==> config.mk <==
export PLATFORM = asap7
export DESIGN_NAME = aud_rec_writer
export DESIGN_NICKNAME = d
export VERILOG_FILES = /design/src/rtl/aud_rec_writer.sv
export SDC_FILE = /design/constraint.sdc
export NUM_CORES = 1
export LEC_CHECK = 0
export BUFFER_PORTS_ARGS = -buffer_cell BUFx4_ASAP7_75t_R
export CORE_MARGIN = 1
export CORE_UTILIZATION = 45
export CORNER = WC
export CTS_BUF_LIST = BUFx8_ASAP7_75t_R
export CTS_CLUSTER_DIAMETER = 50
export DETAILED_ROUTE_END_ITERATION = 7
export HOLD_SLACK_MARGIN = 5.0
export PLACE_DENSITY = 0.76
export RECOVER_POWER = 50
export SETUP_SLACK_MARGIN = 20.0
export SYNTH_ARGS = -nofsm -noshare
export SYNTH_HDL_FRONTEND = slang
export SYNTH_SLANG_ARGS = --single-unit
==> constraint.sdc <==
# times in ps, capacitances in fF
create_clock -name i_clk -period 510 [get_ports i_clk]
set_clock_uncertainty 5 [all_clocks]
set_input_delay 51 -clock i_clk [delete_from_list [all_inputs] [get_ports i_clk]]
set_output_delay 51 -clock i_clk [all_outputs]
set_load 2 [all_outputs]
==> src/rtl/aud_rec_writer.sv <==
// I2S ADC record path: deserialises left-channel samples and writes them to SRAM at consecutive addresses.
// Optional AUD_REC_STEREO_AVG_EN: also captures the right word and writes the average of L and R.
module aud_rec_writer #(
    parameter int DATA_W   = 16,
    parameter int ADDR_W   = 20,
    parameter int MAX_ADDR = 1024000
) (
    input  logic              i_clk,
    input  logic              i_rst,
    input  logic              i_start,
    input  logic              i_pause,
    input  logic              i_stop,
    input  logic              i_bclk,
    input  logic              i_lrck,
    input  logic              i_adcdat,
    output logic [ADDR_W-1:0] o_address,
    output logic [DATA_W-1:0] o_data,
    output logic              o_we,
    output logic [ADDR_W-1:0] o_stop_addr,
    output logic              o_fin,
    output logic [2:0]        o_state
);

    localparam int CNT_W = $clog2(DATA_W);

    typedef enum logic [2:0] {
        S_IDLE  = 3'd0,
        S_WAIT  = 3'd1,
        S_SHIFT = 3'd2,
        S_WRITE = 3'd3,
        S_PAUSE = 3'd4
    } state_t;

    state_t             r_state, w_next;
    logic               r_bclk_prev, r_lrck_prev;
    logic [CNT_W-1:0]   r_bitcnt;
    logic               r_skip;
    logic [DATA_W-1:0]  r_shift;
    logic [ADDR_W-1:0]  r_addr;
    logic [ADDR_W-1:0]  r_stop_addr;
    logic               r_fin;
    logic               r_pend_stop, r_pend_pause;

    logic               w_bclk_rise, w_lrck_fall, w_frame_edge;
    logic               w_stop, w_pause;
    logic               w_capture, w_word_done, w_to_write;
    logic               w_stop_take;
    logic [ADDR_W-1:0]  w_addr_inc;
    logic               w_last;
    logic [DATA_W-1:0]  w_shift_in;

    assign w_bclk_rise = ~r_bclk_prev & i_bclk;
    assign w_lrck_fall = r_lrck_prev & ~i_lrck;
    // Pending flags only live for the single cycle after a write.
    assign w_stop      = i_stop | r_pend_stop;
    assign w_pause     = i_pause | r_pend_pause;
    assign w_capture   = (r_state == S_SHIFT) & w_bclk_rise & ~r_skip;
    assign w_word_done = w_capture & (r_bitcnt == CNT_W'(DATA_W - 1));
    assign w_shift_in  = {r_shift[DATA_W-2:0], i_adcdat};
    assign w_addr_inc  = r_addr + 1'b1;
    assign w_last      = (w_addr_inc == ADDR_W'(MAX_ADDR));

`ifdef AUD_REC_STEREO_AVG_EN
    logic                r_right;
    logic [DATA_W-1:0]   r_left;
    logic                w_lrck_rise;
    logic signed [DATA_W:0] w_sum;

    assign w_lrck_rise  = ~r_lrck_prev & i_lrck;
    assign w_frame_edge = r_right ? w_lrck_rise : w_lrck_fall;
    assign w_to_write   = w_word_done & r_right;
    // 17-bit sum keeps the carry; dropping bit 0 is the arithmetic shift.
    assign w_sum        = $signed({r_left[DATA_W-1], r_left}) + $signed({r_shift[DATA_W-1], r_shift});
    assign o_data       = w_sum[DATA_W:1];
`else
    assign w_frame_edge = w_lrck_fall;
    assign w_to_write   = w_word_done;
    assign o_data       = r_shift;
`endif

    always_comb begin
        w_next      = r_state;
        w_stop_take = 1'b0;
        case (r_state)
            S_IDLE: begin
                if (i_start) w_next = S_WAIT;
            end
            S_WAIT: begin
                if (w_stop) begin
                    w_next      = S_IDLE;
                    w_stop_take = 1'b1;
                end else if (w_pause) begin
                    w_next = S_PAUSE;
                end else if (w_frame_edge) begin
                    w_next = S_SHIFT;
                end
            end
            S_SHIFT: begin
                if (i_stop) begin
                    w_next      = S_IDLE;
                    w_stop_take = 1'b1;
                end else if (i_pause) begin
                    w_next = S_PAUSE;
                end else if (w_to_write) begin
                    w_next = S_WRITE;
                end else if (w_word_done) begin
                    w_next = S_WAIT;
                end
            end
            S_WRITE: begin
                w_next = w_last ? S_IDLE : S_WAIT;
            end
            S_PAUSE: begin
                if (i_stop) begin
                    w_next      = S_IDLE;
                    w_stop_take = 1'b1;
                end else if (i_start) begin
                    w_next = S_WAIT;
                end
            end
            default: w_next = S_IDLE;
        endcase
    end

    always_ff @(posedge i_clk or posedge i_rst) begin
        if (i_rst) begin
            r_state      <= S_IDLE;
            r_bclk_prev  <= 1'b0;
            r_lrck_prev  <= 1'b0;
            r_bitcnt     <= '0;
            r_skip       <= 1'b0;
            r_shift      <= '0;
            r_addr       <= '0;
            r_stop_addr  <= '0;
            r_fin        <= 1'b0;
            r_pend_stop  <= 1'b0;
            r_pend_pause <= 1'b0;
        end else begin
            r_state      <= w_next;
            r_bclk_prev  <= i_bclk;
            r_lrck_prev  <= i_lrck;
            r_pend_stop  <= (r_state == S_WRITE) & i_stop;
            r_pend_pause <= (r_state == S_WRITE) & i_pause;

            if (r_state == S_IDLE && i_start) begin
                r_fin  <= 1'b0;
                r_addr <= '0;
            end

            if (w_next == S_SHIFT && r_state != S_SHIFT) begin
                r_bitcnt <= '0;
                r_skip   <= 1'b1;
            end else if (r_state == S_SHIFT && w_bclk_rise) begin
                // First rise after the LR edge carries no data (I2S one-bit delay).
                if (r_skip) begin
                    r_skip <= 1'b0;
                end else begin
                    r_shift  <= w_shift_in;
                    r_bitcnt <= r_bitcnt + 1'b1;
                end
            end

            if (r_state == S_WRITE) begin
                r_addr <= w_addr_inc;
                if (w_last) begin
                    r_stop_addr <= ADDR_W'(MAX_ADDR);
                    r_fin       <= 1'b1;
                end
            end

            if (w_stop_take) begin
                r_stop_addr <= r_addr;
                r_fin       <= 1'b1;
            end
        end
    end

`ifdef AUD_REC_STEREO_AVG_EN
    always_ff @(posedge i_clk or posedge i_rst) begin
        if (i_rst) begin
            r_right <= 1'b0;
            r_left  <= '0;
        end else if (w_next == S_IDLE || w_next == S_PAUSE || r_state == S_WRITE) begin
            r_right <= 1'b0;
        end else if (w_word_done && !r_right) begin
            r_left  <= w_shift_in;
            r_right <= 1'b1;
        end
    end
`endif

    assign o_we        = (r_state == S_WRITE);
    assign o_address   = r_addr;
    assign o_stop_addr = r_stop_addr;
    assign o_fin       = r_fin;
    assign o_state     = r_state;

endmodule

==> results of run 1 <==
[through the flow]
stage / utilization, % / hold WS (ps)
finish: 58.55 / 10.82
global route: 58.55 / 6.634
CTS: 58.18 / 8.566
detailed placement: 55.95 / 68.14
global placement: 55.95 / 67.67
floorplan: - / 27.14
[critical path, cell delays in order, from the launching register on]
cell and delay [ps]:
DFFASRHQNx1 111, BUFx3 42, OR4x1 51, OR3x1 51, OA21x2 39, OR4x1 58
BUFx5 54, OA211x2 58
[per-layer routing]
layer / part of all wire (%) / vias to the layer above / wire (µm)
M1: - / 1549 / -
M2: 38 / 2270 / 418
M3: 49 / 249 / 542
M4: 9.3 / 51 / 104
M5: 4.2 / 0 / 47
M6: 0 / 0 / 0
M7: 0 / - / 0
[cells by family after synthesis]
group                  after synthesis  synth area share, %
AND/OR/NAND/NOR                    128                21.36
AO/OA/AOI/OAI                       96                18.88
flip-flops                          69                47.71
XOR/XNOR                             4                1.170
buffers and inverters              106                10.80
other                                1              0.07979
[how the worst min path moves through the flow]
| stage | end | slack (ps) |
|---|---|---|
| after global routing | r_lrck_prev | 7 |
| after floorplan | r_bclk_prev | 27 |
| after detailed placement | r_lrck_prev | 68 |
| final | r_lrck_prev | 11 |
| after CTS | r_bclk_prev | 9 |
| after global placement | r_lrck_prev | 68 |
[area by class of cell]
cell class	instances	area, µm²
clock buffer	9	1.575
tap	80	2.333
inverter	71	3.106
tie	69	3.018
timing repair buffer	104	9.812
fill	644	49.08
multi-input combinational	228	22.70
sequential	69	26.16
clock inverter	7	0.6124
[state kept, by name, indices dropped and copies added (netlist names), 3 cells and up]
| signal | count |
|---|---|
| o_data | 16 |
| o_stop_addr | 20 |
| r_bitcnt | 4 |
| o_state | 3 |
| o_address | 20 |
[timing repair]
item                                   4_1_cts  5_1_grt
hold buffers                                 2        0
gates resized for setup                      0        2
pin swaps                                    0        0
gates cloned                                 0        0
endpoints found under the hold margin        2        0
setup buffers                                4        6
setup endpoints to repair                    1       14
[report_power, final]
part | internal [mW] | switching [mW]
Clock | 0.0524 | 0.0501
Sequential | 0.107 | 0.00759
Combinational | 0.0537 | 0.0419
[layout by cell type, fill, tap and decap left out, types with 9 or more instances in the layout]
cell type / n
TIEHIx1: 69
AND3x1: 10
BUFx2: 27
NOR2x1: 9
OA21x2: 37
OR3x1: 35
OR4x1: 10
DFFASRHQNx1: 69
OA211x2: 19
AO21x1: 16
BUFx4: 68
INVx1: 71
BUFx8: 9
NAND2x1: 22
OAI21x1: 17
OR2x2: 21
AND2x2: 10
==> results.toml, run 1 <==
[run_status]
status = "complete, but fails checks"
violations = "max-slew violations"

[floorplan]
die_w_um = 13.04
rows = 40
io_pins = 69
initial_core_util_pct = 46.31
core_um2 = 118.4
die-area_um2 = 170.0
die_h_um = 13.04

[synthesis]
synth_top_flop_cell = "DFFASRHQNx1"
synth_cell_types = 28
async_reset_ff_share_pct = 100.0
ys_seq_area_share_pct = 47.71
synth.top_cell.area_share_pct = 47.71
synth_area_per_cell_um2 = 0.1357
synth.most_common_cell = "INVx1"
synth-warning-count = 1
syn-cell-area_um2 = 54.82
synth_top_area_cell = "DFFASRHQNx1"
yosys-top-cells-area = "DFFASRHQNx1 (48%), OA21x2 (6.9%), INVx1 (5.7%), OR3x1 (5.6%), OA211x2 (4.0%)"
synth_cells = 404
synth_common_cells = "INVx1 (71), DFFASRHQNx1 (69), OA21x2 (37)"
ys_ff_latch = 69

[final_layout]
design_area_um2 = 69.31
drive_gt1_share_pct = 38.06
stdcell_count = 637
diodes = 0
num-nets-final = 560
syn_to_final_growth_pct = 26.44

[setup_path]
crit_fanout = 22
crit_start = "o_address[7]"
worstPathArrival_ps = 548
reg2reg_from = "o_address[7]"
r2r_cells = 7
required_ps = 573
cp-endpoint = "o_stop_addr[3]"
rrSetupSlack_ps = 25
criticalPathCategory = "flip-flop to flip-flop"
worstReg2RegEnd = "o_stop_addr[3]"
cp-start-kind = "flip-flop"
crit_path_end_kind = "flip-flop"

[power_and_ir_drop]
powerDensity_nw_per_um2 = 4520
finalPower_mw = 0.3133
peakVddDrop_uv = 2519
p_leak_nw = 854.2

[sta]
worst_pin_slew_ps = 528.6
fin_tns_setup_ps = 0
rsz0062_at_grt = "false"
min_period_over_period_pct = 95.15
slew_headroom_pct = -65.19
setup-violations-final = 0
fmax_ghz = 2.061
finalMaxSlewViolations = 41
min_period_ps = 485.3
setup_slack_ps = 24.71
hold_viol_final = 0

[detailed_routing]
viasPerCell = 6.466
wl_per_cell_um = 1.747
first_pass_iters = 4
drt-initial-drc-count = 120
route.final.wire_length_mm = 1.113
drc_errors = 0
vias = 4119
antenna_left = 0

[cts]
htree_levels = 3
cts_max_path_buffers = 2
clock_sinks = 69
numCtsBuffers = 9
insertion_delay_ps = 78
path_clk_slew_ps = 24
cts_root_buf = "BUFx8"
cts_tree = "built"

[worst_hold_path]
hp-class = "input port to flip-flop"
hp-start = "i_lrck"
hold_depth = 2

[placement]
dp_slack_ps = 27.40
routabilityCongestion = 0.5420
post_dp_cell_area_um2 = 66.24
io_buffers = 68
dp.cells = 609
hpwl_um = 813

[global_route]
grt-ovfl-total = 0
grt_pass1_vias = 3706
grt_pass1_wl_mm = 1.786
grt.busiest_layer = "M2"
m2_usage_pct = 19.48
grt_use_m3_pct = 15.58
grt_use_total_pct = 8.273
use_m4_pct = 2.786
grt_max_degree = 41

[job]
drv_cap = 0
No activity file was read; power rests on OpenSTA's default activity.
==> run 2: changes to the inputs <==
- ABC_AREA: default -> 1
==> run 2 against run 1 <==
Compared with the run above: the flow still finishes with violations (max-slew violations); final cell count is 3.6% higher; highest routed layer unchanged; sequential power is 10% lower; fmax is 2.5% lower; via count is 2.4% lower; sequential share of layout area is 1.3 points lower; flip-flop and latch count stayed put; critical path type unchanged; non-clock buffer count is 3 higher; synthesized area is 2.0% higher; utilization is 1.5 points higher; largest power group unchanged; clock-buffer cell count is 2 higher; worst hold slack better by 0.67 ps.
==> results.toml, run 2 <==
[synthesis]
synth-warning-count = 1
syn-cell-area_um2 = 55.90
synth.top_cell.area_share_pct = 46.79
synth.most_common_cell = "INVx1"
synth_cells = 413
async_reset_ff_share_pct = 100.0
synth_area_per_cell_um2 = 0.1354
synth_cell_types = 29
ys_ff_latch = 69
ys_seq_area_share_pct = 46.79
synth_top_area_cell = "DFFASRHQNx1"
synth_common_cells = "INVx1 (80), DFFASRHQNx1 (69), NAND2x1 (44)"
synth_top_flop_cell = "DFFASRHQNx1"
yosys-top-cells-area = "DFFASRHQNx1 (47%), NAND2x1 (6.9%), NOR2x1 (6.7%), INVx1 (6.3%), OAI21x1 (4.8%)"

[setup_path]
crit_fanout = 7
required_ps = 546
crit_path_end_kind = "flip-flop"
reg2reg_from = "o_address[10]"
r2r_cells = 11
worstReg2RegEnd = "o_stop_addr[15]"
worstPathArrival_ps = 534
crit_start = "o_address[10]"
criticalPathCategory = "flip-flop to flip-flop"
cp-endpoint = "o_stop_addr[15]"
cp-start-kind = "flip-flop"
rrSetupSlack_ps = 12

[sta]
slew_headroom_pct = -35.95
min_period_ps = 497.9
min_period_over_period_pct = 97.63
finalMaxSlewViolations = 34
setup_slack_ps = 12.07
fin_tns_setup_ps = 0
rsz0062_at_grt = "true"
setup-violations-final = 0
fmax_ghz = 2.008
hold_viol_final = 0
worst_pin_slew_ps = 435.0

[power_and_ir_drop]
p_leak_nw = 892.4
powerDensity_nw_per_um2 = 3754
finalPower_mw = 0.2694
peakVddDrop_uv = 2249

[global_route]
grt-ovfl-total = 0
grt_pass1_wl_mm = 1.821
grt_max_degree = 38
grt_use_total_pct = 8.040
grt_pass1_vias = 3752

[final_layout]
num-nets-final = 585
diodes = 0
drive_gt1_share_pct = 29.31
layout_common_cells = "INVx1 (81), DFFASRHQNx1 (69), TIEHIx1 (69)"
layout.cells.most_common = "INVx1"
design_area_um2 = 71.76
syn_to_final_growth_pct = 28.38
fin_util_pct = 60.02

[cts]
htree_levels = 3
clock_sinks = 69
insertion_delay_ps = 74
cts_root_buf = "BUFx8"
cts_tree = "built"
numCtsBuffers = 9
cts_max_path_buffers = 2
path_clk_slew_ps = 21

[job]
drv_cap = 0

[placement]
post_dp_cell_area_um2 = 68.00
io_buffers = 68
routabilityCongestion = 0.5609
dp_slack_ps = 6.692
hpwl_um = 864.5

[detailed_routing]
first_pass_iters = 4
vias = 4022
wl_per_cell_um = 1.695
antenna_left = 0
viasPerCell = 6.094
drt-initial-drc-count = 112
drc_errors = 0
route.final.wire_length_mm = 1.119

[floorplan]
die-area_um2 = 172.8
die_h_um = 13.15
initial_core_util_pct = 46.76
die_w_um = 13.15
rows = 40
io_pins = 69
core_um2 = 119.6

[run_status]
status = "complete, but fails checks"
violations = "max-slew violations"

[worst_hold_path]
hp-class = "input port to flip-flop"
## run 2: cell count changes after synthesis, moves of 19 or more
cell and change:
NOR2x1 +34, OA21x2 -28, NAND2x1 +22, OR2x2 -20, OR3x1 -32, OA211x2 -19
## run 2: timing repair
| action | in CTS | in global routing |
|---|---|---|
| setup buffers | 17 | 2 |
| resized for setup | 2 | 2 |
| pin swaps | 12 | 3 |
| gates cloned | 0 | 0 |
| setup endpoints to repair | 21 | 23 |
| hold buffers | 2 | 0 |
| endpoints found under the hold margin | 2 | 0 |
## run 2: cells by family (layout without fill, tap and decap cells)
family / Yosys count / in the layout / synth area share [%]
and+or+nand+nor: 143 / 143 / 24.88
buffers and inverters: 108 / 207 / 9.937
AOI/OAI and AO/OA: 88 / 88 / 17.14
DFF: 69 / 69 / 46.79
xor gates and xnor gates: 4 / 4 / 1.174
other: 1 / 69 / 0.07825
## run 2: layout make-up
| cell class | count | area [µm²] |
|---|---|---|
| clock buffers | 11 | 1.925 |
| clock inverters | 3 | 0.1604 |
| fillers | 638 | 47.79 |
| inverters | 86 | 3.849 |
| multi-input cells | 235 | 24.30 |
| flip-flops and latches | 69 | 26.16 |
| well taps | 80 | 2.333 |
| tie cells | 69 | 3.018 |
| repair buffers | 107 | 10.02 |
## run 2: where the power goes
group	leakage [nW]	internal [mW]	switching, mW	total, mW
combinational	722	0.0289	0.0363	0.0659
sequential	132	0.0940	0.00894	0.103
clock	38.1	0.0580	0.0424	0.100
## run 2: worst min path at each step
stage            from     endpoint  cells after the start  slack (ps)
2_1_floorplan  i_bclk  r_bclk_prev                      0          27
3_3_place_gp   i_lrck  r_lrck_prev                      1          66
3_5_place_dp   i_lrck  r_lrck_prev                      1          66
4_1_cts        i_lrck  r_lrck_prev                      2           9
5_1_grt        i_lrck  r_lrck_prev                      2           7
6_report       i_lrck  r_lrck_prev                      2          11
## run 2: per-stage QoR
stage               hold slack [ps]  std cells
floorplan                     27.14        481
global placement              66.23        626
detailed placement            66.37        626
CTS                           8.809        659
global route                  7.258        660
finish                        11.48        660
## run 2: critical path, cell delays in order (launching register included)
cell and delay, ps:
DFFASRHQNx1 110, NOR2x1 43, NAND2x2 34, NOR2x1 31, NAND2x2 36, XOR2x1 49
INVx1 21, NOR2x1 21, NAND2x1 17, NOR2x1 20, AOI21x1 47, AOI21x1 29
## run 2: layer usage
metal  wire (µm)  vias up  share of wire, %  track usage [%]
M2           430     2198                38            18.56
M5            47        0               4.2            3.495
M1             -     1533                 -                -
M4            88       56               7.9            1.492
M7             0        -                 0                0
M3           552      235                49            15.87
M6             0        0                 0                0
